## config.mk

```make
export PLATFORM = ihp-sg13g2
export DESIGN_NAME = karatsuba_mul_hs
export DESIGN_NICKNAME = d
export VERILOG_FILES = /design/src/rtl/karatsuba_pkg.sv /design/src/rtl/seq_mult_u.sv /design/src/rtl/karatsuba_mul_hs.sv
export SDC_FILE = /design/constraint.sdc
export NUM_CORES = 2
export LEC_CHECK = 0
export ABC_AREA = 1
export ABC_CLOCK_PERIOD_IN_PS = 22200
export BUFFER_PORTS_ARGS = -buffer_cell sg13g2_buf_2
export CAP_MARGIN = 25
export CORE_UTILIZATION = 60
export DETAILED_ROUTE_END_ITERATION = 10
export MAX_ROUTING_LAYER = Metal4
export PLACE_DENSITY = 0.78
export SYNTH_ARGS = -nofsm -noshare
export SYNTH_HDL_FRONTEND = slang
export SYNTH_SLANG_ARGS = --single-unit
```

## constraint.sdc

```tcl
create_clock -name clk -period 22.2 [get_ports clk]
set_input_delay 3.33 -clock clk [delete_from_list [all_inputs] [get_ports clk]]
set_output_delay 3.33 -clock clk [all_outputs]
set_load 0.05 [all_outputs]
```

## src/rtl/karatsuba_pkg.sv

```systemverilog
// -----------------------------------------------------------------------------
// karatsuba_pkg
// Shared types and helpers for the one-level Karatsuba multiplier.
//   state_t      : controller states.
//   kara_latency : cycles from the accept edge to the first out_valid cycle,
//                  for an operand width w and a PARALLEL setting.
// -----------------------------------------------------------------------------
package karatsuba_pkg;

  typedef enum logic [3:0] {
    IDLE,
    START0,
    WAIT0,
    START1,
    WAIT1,
    START2,
    WAIT2,
    COMBINE,
    OUT
  } state_t;

  // Sub-multiplier width is the upper half plus one bit for the half-sums.
  function automatic int kara_latency(input int w, input int parallel);
    int n;
    n = (w - w / 2) + 1;
    return (parallel != 0) ? (n + 3) : (3 * n + 5);
  endfunction

endpackage

```

## src/rtl/seq_mult_u.sv

```systemverilog
// -----------------------------------------------------------------------------
// seq_mult_u
// N x N -> 2N unsigned shift-add multiplier, one multiplier bit per cycle.
// The start edge loads the operands and already consumes bit 0, so o_done
// pulses for exactly one cycle N cycles after the start cycle. o_p holds the
// result until the next start; a start while running restarts it.
// Ports:
//   clk, rst       clock, asynchronous active-high reset
//   i_start        one-cycle start request
//   i_a, i_b       N-bit operands (sampled on start)
//   o_p            2N-bit product
//   o_done         one-cycle completion pulse
// -----------------------------------------------------------------------------
module seq_mult_u #(
  parameter int N = 18
) (
  input  logic           clk,
  input  logic           rst,
  input  logic           i_start,
  input  logic [N-1:0]   i_a,
  input  logic [N-1:0]   i_b,
  output logic [2*N-1:0] o_p,
  output logic           o_done
);

  // Counts the N-1 remaining bits after the start edge.
  localparam int CW = $clog2(N);

  logic [2*N-1:0] r_acc;
  logic [2*N-1:0] r_mcand;
  logic [N-1:0]   r_mplier;
  logic [CW-1:0]  r_cnt;
  logic           r_done;

  // NOTE: state is written with non-blocking assignments so every register
  // samples the values from before this edge, whatever the statement order.
  always_ff @(posedge clk or posedge rst) begin
    if (rst) begin
      r_acc    <= '0;
      r_mcand  <= '0;
      r_mplier <= '0;
      r_cnt    <= '0;
      r_done   <= 1'b0;
    end else begin
      r_done <= 1'b0;
      if (i_start) begin
        r_acc    <= i_b[0] ? {{N{1'b0}}, i_a} : '0;
        r_mcand  <= {{(N-1){1'b0}}, i_a, 1'b0};
        r_mplier <= i_b >> 1;
        r_cnt    <= CW'(N - 1);
      end else if (r_cnt != '0) begin
        if (r_mplier[0]) r_acc <= r_acc + r_mcand;
        r_mcand  <= r_mcand << 1;
        r_mplier <= r_mplier >> 1;
        r_cnt    <= r_cnt - CW'(1);
        if (r_cnt == CW'(1)) r_done <= 1'b1;
      end
    end
  end

  assign o_p    = r_acc;
  assign o_done = r_done;

endmodule

```

## src/rtl/karatsuba_mul_hs.sv

```systemverilog
// -----------------------------------------------------------------------------
// karatsuba_mul_hs
// One-level Karatsuba multiplier, W x W -> 2W exact product, unsigned or
// two's complement, with valid/ready handshakes on both sides.
// Partial products z0 = lo*lo, z1 = hi*hi, z2 = (a_hi+a_lo)*(b_hi+b_lo) come
// from seq_mult_u: three concurrent instances (PARALLEL=1) or one shared
// instance walked through z0, z1, z2 (PARALLEL=0).
// Ports:
//   clk, rst              clock, asynchronous active-high reset
//   in_valid / in_ready   operand handshake (in_ready only in IDLE)
//   a, b                  W-bit operands
//   out_valid / out_ready result handshake
//   p                     2W-bit product, held after the handshake
//   busy                  high in every state except IDLE
// -----------------------------------------------------------------------------
module karatsuba_mul_hs
  import karatsuba_pkg::*;
#(
  parameter int W        = 34,
  parameter int SIGNED   = 0,
  parameter int PARALLEL = 1
) (
  input  logic           clk,
  input  logic           rst,
  input  logic           in_valid,
  output logic           in_ready,
  input  logic [W-1:0]   a,
  input  logic [W-1:0]   b,
  output logic           out_valid,
  input  logic           out_ready,
  output logic [2*W-1:0] p,
  output logic           busy
);

  localparam int LO = W / 2;
  localparam int HI = W - LO;
  localparam int N  = HI + 1;
  localparam int PW = 2 * W;

  state_t                 r_state;
  logic [W-1:0]           r_a;
  logic [W-1:0]           r_b;
  logic                   r_neg;
  logic [2:0][2*N-1:0]    r_z;
  logic [2:0]             r_seen;
  logic [PW-1:0]          r_p;
  logic                   r_out_valid;

  // Magnitudes and sign of the incoming operands; |-2^(W-1)| fits in W bits.
  logic [W-1:0]  w_abs_a;
  logic [W-1:0]  w_abs_b;
  logic          w_neg;

  assign w_abs_a = (SIGNED != 0 && a[W-1]) ? (~a + W'(1)) : a;
  assign w_abs_b = (SIGNED != 0 && b[W-1]) ? (~b + W'(1)) : b;
  assign w_neg   = (SIGNED != 0) ? (a[W-1] ^ b[W-1]) : 1'b0;

  // Halves zero-extended to N bits; the half-sums cannot overflow N bits.
  logic [2:0][N-1:0] w_op_a;
  logic [2:0][N-1:0] w_op_b;

  assign w_op_a[0] = N'(r_a[LO-1:0]);
  assign w_op_a[1] = N'(r_a[W-1:LO]);
  assign w_op_a[2] = w_op_a[0] + w_op_a[1];
  assign w_op_b[0] = N'(r_b[LO-1:0]);
  assign w_op_b[1] = N'(r_b[W-1:LO]);
  assign w_op_b[2] = w_op_b[0] + w_op_b[1];

  // Per-product result and done, whichever way the multipliers are built.
  logic [2:0][2*N-1:0] w_pp;
  logic [2:0]          w_done;

  generate
    if (PARALLEL != 0) begin : g_par
      logic w_start;
      assign w_start = (r_state == START0);
      for (genvar k = 0; k < 3; k++) begin : g_mul
        seq_mult_u #(.N(N)) u_mul (
          .clk     (clk),
          .rst     (rst),
          .i_start (w_start),
          .i_a     (w_op_a[k]),
          .i_b     (w_op_b[k]),
          .o_p     (w_pp[k]),
          .o_done  (w_done[k])
        );
      end
    end else begin : g_ser
      logic           w_start;
      logic [N-1:0]   w_mul_a;
      logic [N-1:0]   w_mul_b;
      logic [2*N-1:0] w_mul_p;
      logic           w_mul_done;

      // NOTE: every output of this block gets a default first, so no path
      // leaves a value unassigned and no latch is inferred.
      always_comb begin
        w_mul_a = w_op_a[2];
        w_mul_b = w_op_b[2];
        case (r_state)
          START0, WAIT0: begin w_mul_a = w_op_a[0]; w_mul_b = w_op_b[0]; end
          START1, WAIT1: begin w_mul_a = w_op_a[1]; w_mul_b = w_op_b[1]; end
          default: ;
        endcase
      end

      assign w_start = (r_state == START0) || (r_state == START1) ||
                       (r_state == START2);

      seq_mult_u #(.N(N)) u_mul (
        .clk     (clk),
        .rst     (rst),
        .i_start (w_start),
        .i_a     (w_mul_a),
        .i_b     (w_mul_b),
        .o_p     (w_mul_p),
        .o_done  (w_mul_done)
      );

      // The shared done is routed to the z register owned by the wait state.
      assign w_pp   = {3{w_mul_p}};
      assign w_done = {r_state == WAIT2, r_state == WAIT1, r_state == WAIT0} &
                      {3{w_mul_done}};
    end
  endgenerate

  // Combine. mid = a_hi*b_lo + a_lo*b_hi is never negative. The exact product
  // is below 2^(2W), so modular arithmetic at 2W bits loses nothing.
  logic [2*N-1:0] w_mid;
  logic [PW-1:0]  w_prod;
  logic [PW-1:0]  w_p_next;

  assign w_mid    = r_z[2] - r_z[1] - r_z[0];
  assign w_prod   = (PW'(r_z[1]) << (2 * LO)) + (PW'(w_mid) << LO) + PW'(r_z[0]);
  assign w_p_next = r_neg ? (~w_prod + PW'(1)) : w_prod;

  // NOTE: every register here is a plain flop, so all of them are reset;
  // an abort therefore leaves no stale result or pending done behind.
  always_ff @(posedge clk or posedge rst) begin
    if (rst) begin
      r_state     <= IDLE;
      r_a         <= '0;
      r_b         <= '0;
      r_neg       <= 1'b0;
      r_z         <= '0;
      r_seen      <= '0;
      r_p         <= '0;
      r_out_valid <= 1'b0;
    end else begin
      for (int k = 0; k < 3; k++) begin
        if (w_done[k]) begin
          r_z[k]    <= w_pp[k];
          r_seen[k] <= 1'b1;
        end
      end

      case (r_state)
        IDLE: begin
          if (in_valid) begin
            r_a     <= w_abs_a;
            r_b     <= w_abs_b;
            r_neg   <= w_neg;
            r_seen  <= '0;
            r_state <= START0;
          end
        end
        START0: r_state <= WAIT0;
        WAIT0: begin
          // Parallel mode leaves WAIT0 only once all three z registers are
          // loaded; serial mode chains straight into the next product.
          if (PARALLEL != 0) begin
            if (r_seen == 3'b111) r_state <= COMBINE;
          end else if (w_done[0]) begin
            r_state <= START1;
          end
        end
        START1: r_state <= WAIT1;
        WAIT1:  if (w_done[1]) r_state <= START2;
        START2: r_state <= WAIT2;
        WAIT2:  if (r_seen == 3'b111) r_state <= COMBINE;
        COMBINE: begin
          r_p         <= w_p_next;
          r_out_valid <= 1'b1;
          r_state     <= OUT;
        end
        OUT: begin
          if (out_ready) begin
            r_out_valid <= 1'b0;
            r_state     <= IDLE;
          end
        end
        default: r_state <= IDLE;
      endcase
    end
  end

  assign in_ready  = (r_state == IDLE);
  assign busy      = (r_state != IDLE);
  assign out_valid = r_out_valid;
  assign p         = r_p;

endmodule

```

==> out/results.tsv <==
metric	value	unit
outcome	finished with violations	
failing checks	max-fanout violations	
Critical R2R Capture	p[66]$_DFFE_PP0P_	
Final GP Congestion	0.640	
routed wire length	116000	µm
Inserted Clock Buffers	84	
startpoint of the worst-slack reg-to-reg timing path	r_z[38]$_DFFE_PP0P_	
number of endpoints failing setup at the final stage	0	
final clock skew	0.0171	ns
number of tap instances	0	
starting density of the core	61.1	%
shortest period the worst path allows	5.06	ns
nets in the synthesized netlist	4161	
final slew viol count	0	
actual transition at the worst max-transition pin	0.504	ns
Via density	6.24	
Post-Syn Area	56800	µm²
Horiz. Die Dim	343	µm
die area	117000	µm²
share of the synthesized area in the top cell type	45.9	%
TritonCTS clock tree	done	
relative slew slack	79.9	%
Detail Route Antenna Nets	0	
DR WL Metal4	6430	µm
DR WL Metal3	51800	µm
count of nets after finishing	4442	
cell at the root of the clock tree	sg13g2_buf_16	
data arrival at the endpoint of the critical path	5.22	ns
capture point of the critical path	r_a[13]$_DFFE_PP0P_	
area growth from synthesis to layout	10.3	%
hpwl dp	93300	µm
ant diodes	0	
kind of launch point of the worst setup path	input port	
launching element of the worst setup path	rst	
max-cap check violation count	0	
Cells after Synth	4089	
DR iter-0 viols	1566	
global route total overflow	0	
max-fanout violation count	1	
row count	80	
setup slack, reg-to-reg	17.58	ns
setup repair after global routing missed its margin	no	
crit path capture type	async pin	
synth top area cells	sg13g2_dfrbpq_1 46%, sg13g2_nand2_1 9.8%, sg13g2_o21ai_1 5.7%	
number of antenna violations at the first check in global routing	0	
Reg clk slew, reported paths	0.02	ns
number of gates resized after CTS	0	
DR DRC count	0	
Buffers on Ports	142	
highest routed layer	Metal4	
top cells by count, synth	768 x sg13g2_nand2_1, 532 x sg13g2_dfrbpq_1, 492 x sg13g2_inv_1	
maximum operating frequency	198	MHz
deepest level of the CTS H-tree	4	
total of hold buffers inserted after clock tree synthesis	0	
most used standard cell by instance count after synthesis	sg13g2_nand2_1	
buffer levels on the longest clock path	3	
per-instance average area after synthesis	13.9	µm²
final hold viol count	0	
clock sink total	532	
routed length on Metal2	57600	µm
critical path class	in -> async	
area of the core	92900	µm²
total iterations of the first detailed-routing run	5	
FILL cells	4478	
number of global-route vias before repair	26700	
post-synthesis cell type count	35	
maximum number of pins on one net before global-route repair	17	
Yosys warning count	1	
routed via count	27300	
number of buffers inserted by post-CTS setup repair	0	
wire length of the first global-routing pass	178000	µm
top-level I/O count	143	
Req. time, crit path	22.36	ns
worst min-delay path class	reg -> reg	
clock latency of the later-clocked register in the worst-skew pair	0.34	ns
sequential-to-total area share from yosys stat	45.9	%
cell taking the most area after synthesis	sg13g2_dfrbpq_1	
routed length per instance	26.4	µm
ys flop type	sg13g2_dfrbpq_1	
cell count of the worst reg-to-reg path	48	
proportion of layout cells with a drive suffix above 1	9.01	%
Die Y-Extent	343	µm
aggregate negative setup slack	0	ns
number of storage elements in the synthesis netlist	532	
overall routing resource usage	17.6	%
crit share post-route	22.8	%
Critical Path Fanout Max	8	
kinds of logic after synthesis:
| family | Yosys count | synth area share (%) |
|---|---|---|
| simple gates | 1801 | 26.0 |
| compound gates | 818 | 13.7 |
| xor+xnor | 172 | 4.40 |
| flops | 532 | 45.9 |
| buf+inv | 701 | 7.85 |
| mux | 65 | 2.08 |
registers in the layout, summed over array words and instances, names as in the netlist:
register / count
out_valid: 1
r_state: 4
r_z: 108
r_a: 34
g_par.g_mul.u_mul.r_mplier: 49
r_seen: 3
g_par.g_mul.u_mul.r_cnt: 15
g_par.g_mul.u_mul.o_p: 108
g_par.g_mul.u_mul.o_done: 3
g_par.g_mul.u_mul.r_mcand: 105
p: 68
r_b: 34
layer usage:
layer / vias to the layer above / GRT usage, %
Metal2: 12400 / 30.8
Metal1: 14100 / -
Metal3: 857 / 20.8
Metal4: 0 / 0.474
Metal5: - / -
worst min path at each step:
stage	start	end	slack, ns	cells after the start
floorplan	g_par.g_mul[0].u_mul.o_p[0]$_DFFE_PP0P_	r_z[0]$_DFFE_PP0P_	0.27	2
global placement	p[1]$_DFFE_PP0P_	p[1]$_DFFE_PP0P_	0.28	2
detailed placement	p[16]$_DFFE_PP0P_	p[16]$_DFFE_PP0P_	0.28	2
CTS	p[7]$_DFFE_PP0P_	p[7]$_DFFE_PP0P_	0.29	2
global route	p[7]$_DFFE_PP0P_	p[7]$_DFFE_PP0P_	0.30	2
finish	p[7]$_DFFE_PP0P_	p[7]$_DFFE_PP0P_	0.28	2
critical path, cell delays in order:
cell and delay, ns:
sg13g2_buf_2 0.06, sg13g2_inv_1 0.10, sg13g2_buf_1 0.19, sg13g2_buf_1 0.22, sg13g2_buf_1 0.20, sg13g2_buf_1 0.20
sg13g2_buf_1 0.22, sg13g2_buf_1 0.22, sg13g2_buf_1 0.22, sg13g2_buf_1 0.25
placed cells by master, fill, tap and decap left out, drive strengths merged, types with 89 or more instances in the layout:
master,synthesis,final
nand3,225,225
inv,501,502
buf,200,492
nand2,870,870
dfrbpq,532,532
o21ai,358,358
a22oi,98,98
xnor2,125,125
nor2b,89,89
a21oi,331,331
nand2b,132,132
nor2,387,387
stage by stage:
| step | worst slack (ns) | hold WS, ns | instances | cell area (µm²) | utilization (%) |
|---|---|---|---|---|---|
| after CTS | 17.14 | 0.289 | 4382 | 62600 | 67.4 |
| final | 17.14 | 0.285 | 4382 | 62600 | 67.4 |
| after global placement | 16.79 | 0.278 | 4284 | 58200 | 62.6 |
| after global routing | 17.02 | 0.304 | 4382 | 62600 | 67.4 |
| after detailed placement | 16.75 | 0.282 | 4284 | 58200 | 62.6 |
| after floorplan | 9.73 | 0.268 | 4089 | 56800 | - |
area by class of cell:
class                      count  area (µm²)  area share [%]
clock buffer                  97        4400            7.03
clock inverter                 1        10.9          0.0174
inverter                     501        2750            4.40
multi-input combinational   2856       26200            41.9
sequential                   532       26100            41.6
timing repair buffer         395        3120            4.99
Power is left out: the tool's default activity adds up to more than one toggle a clock period on the data nets, which glitch-free logic cannot reach.
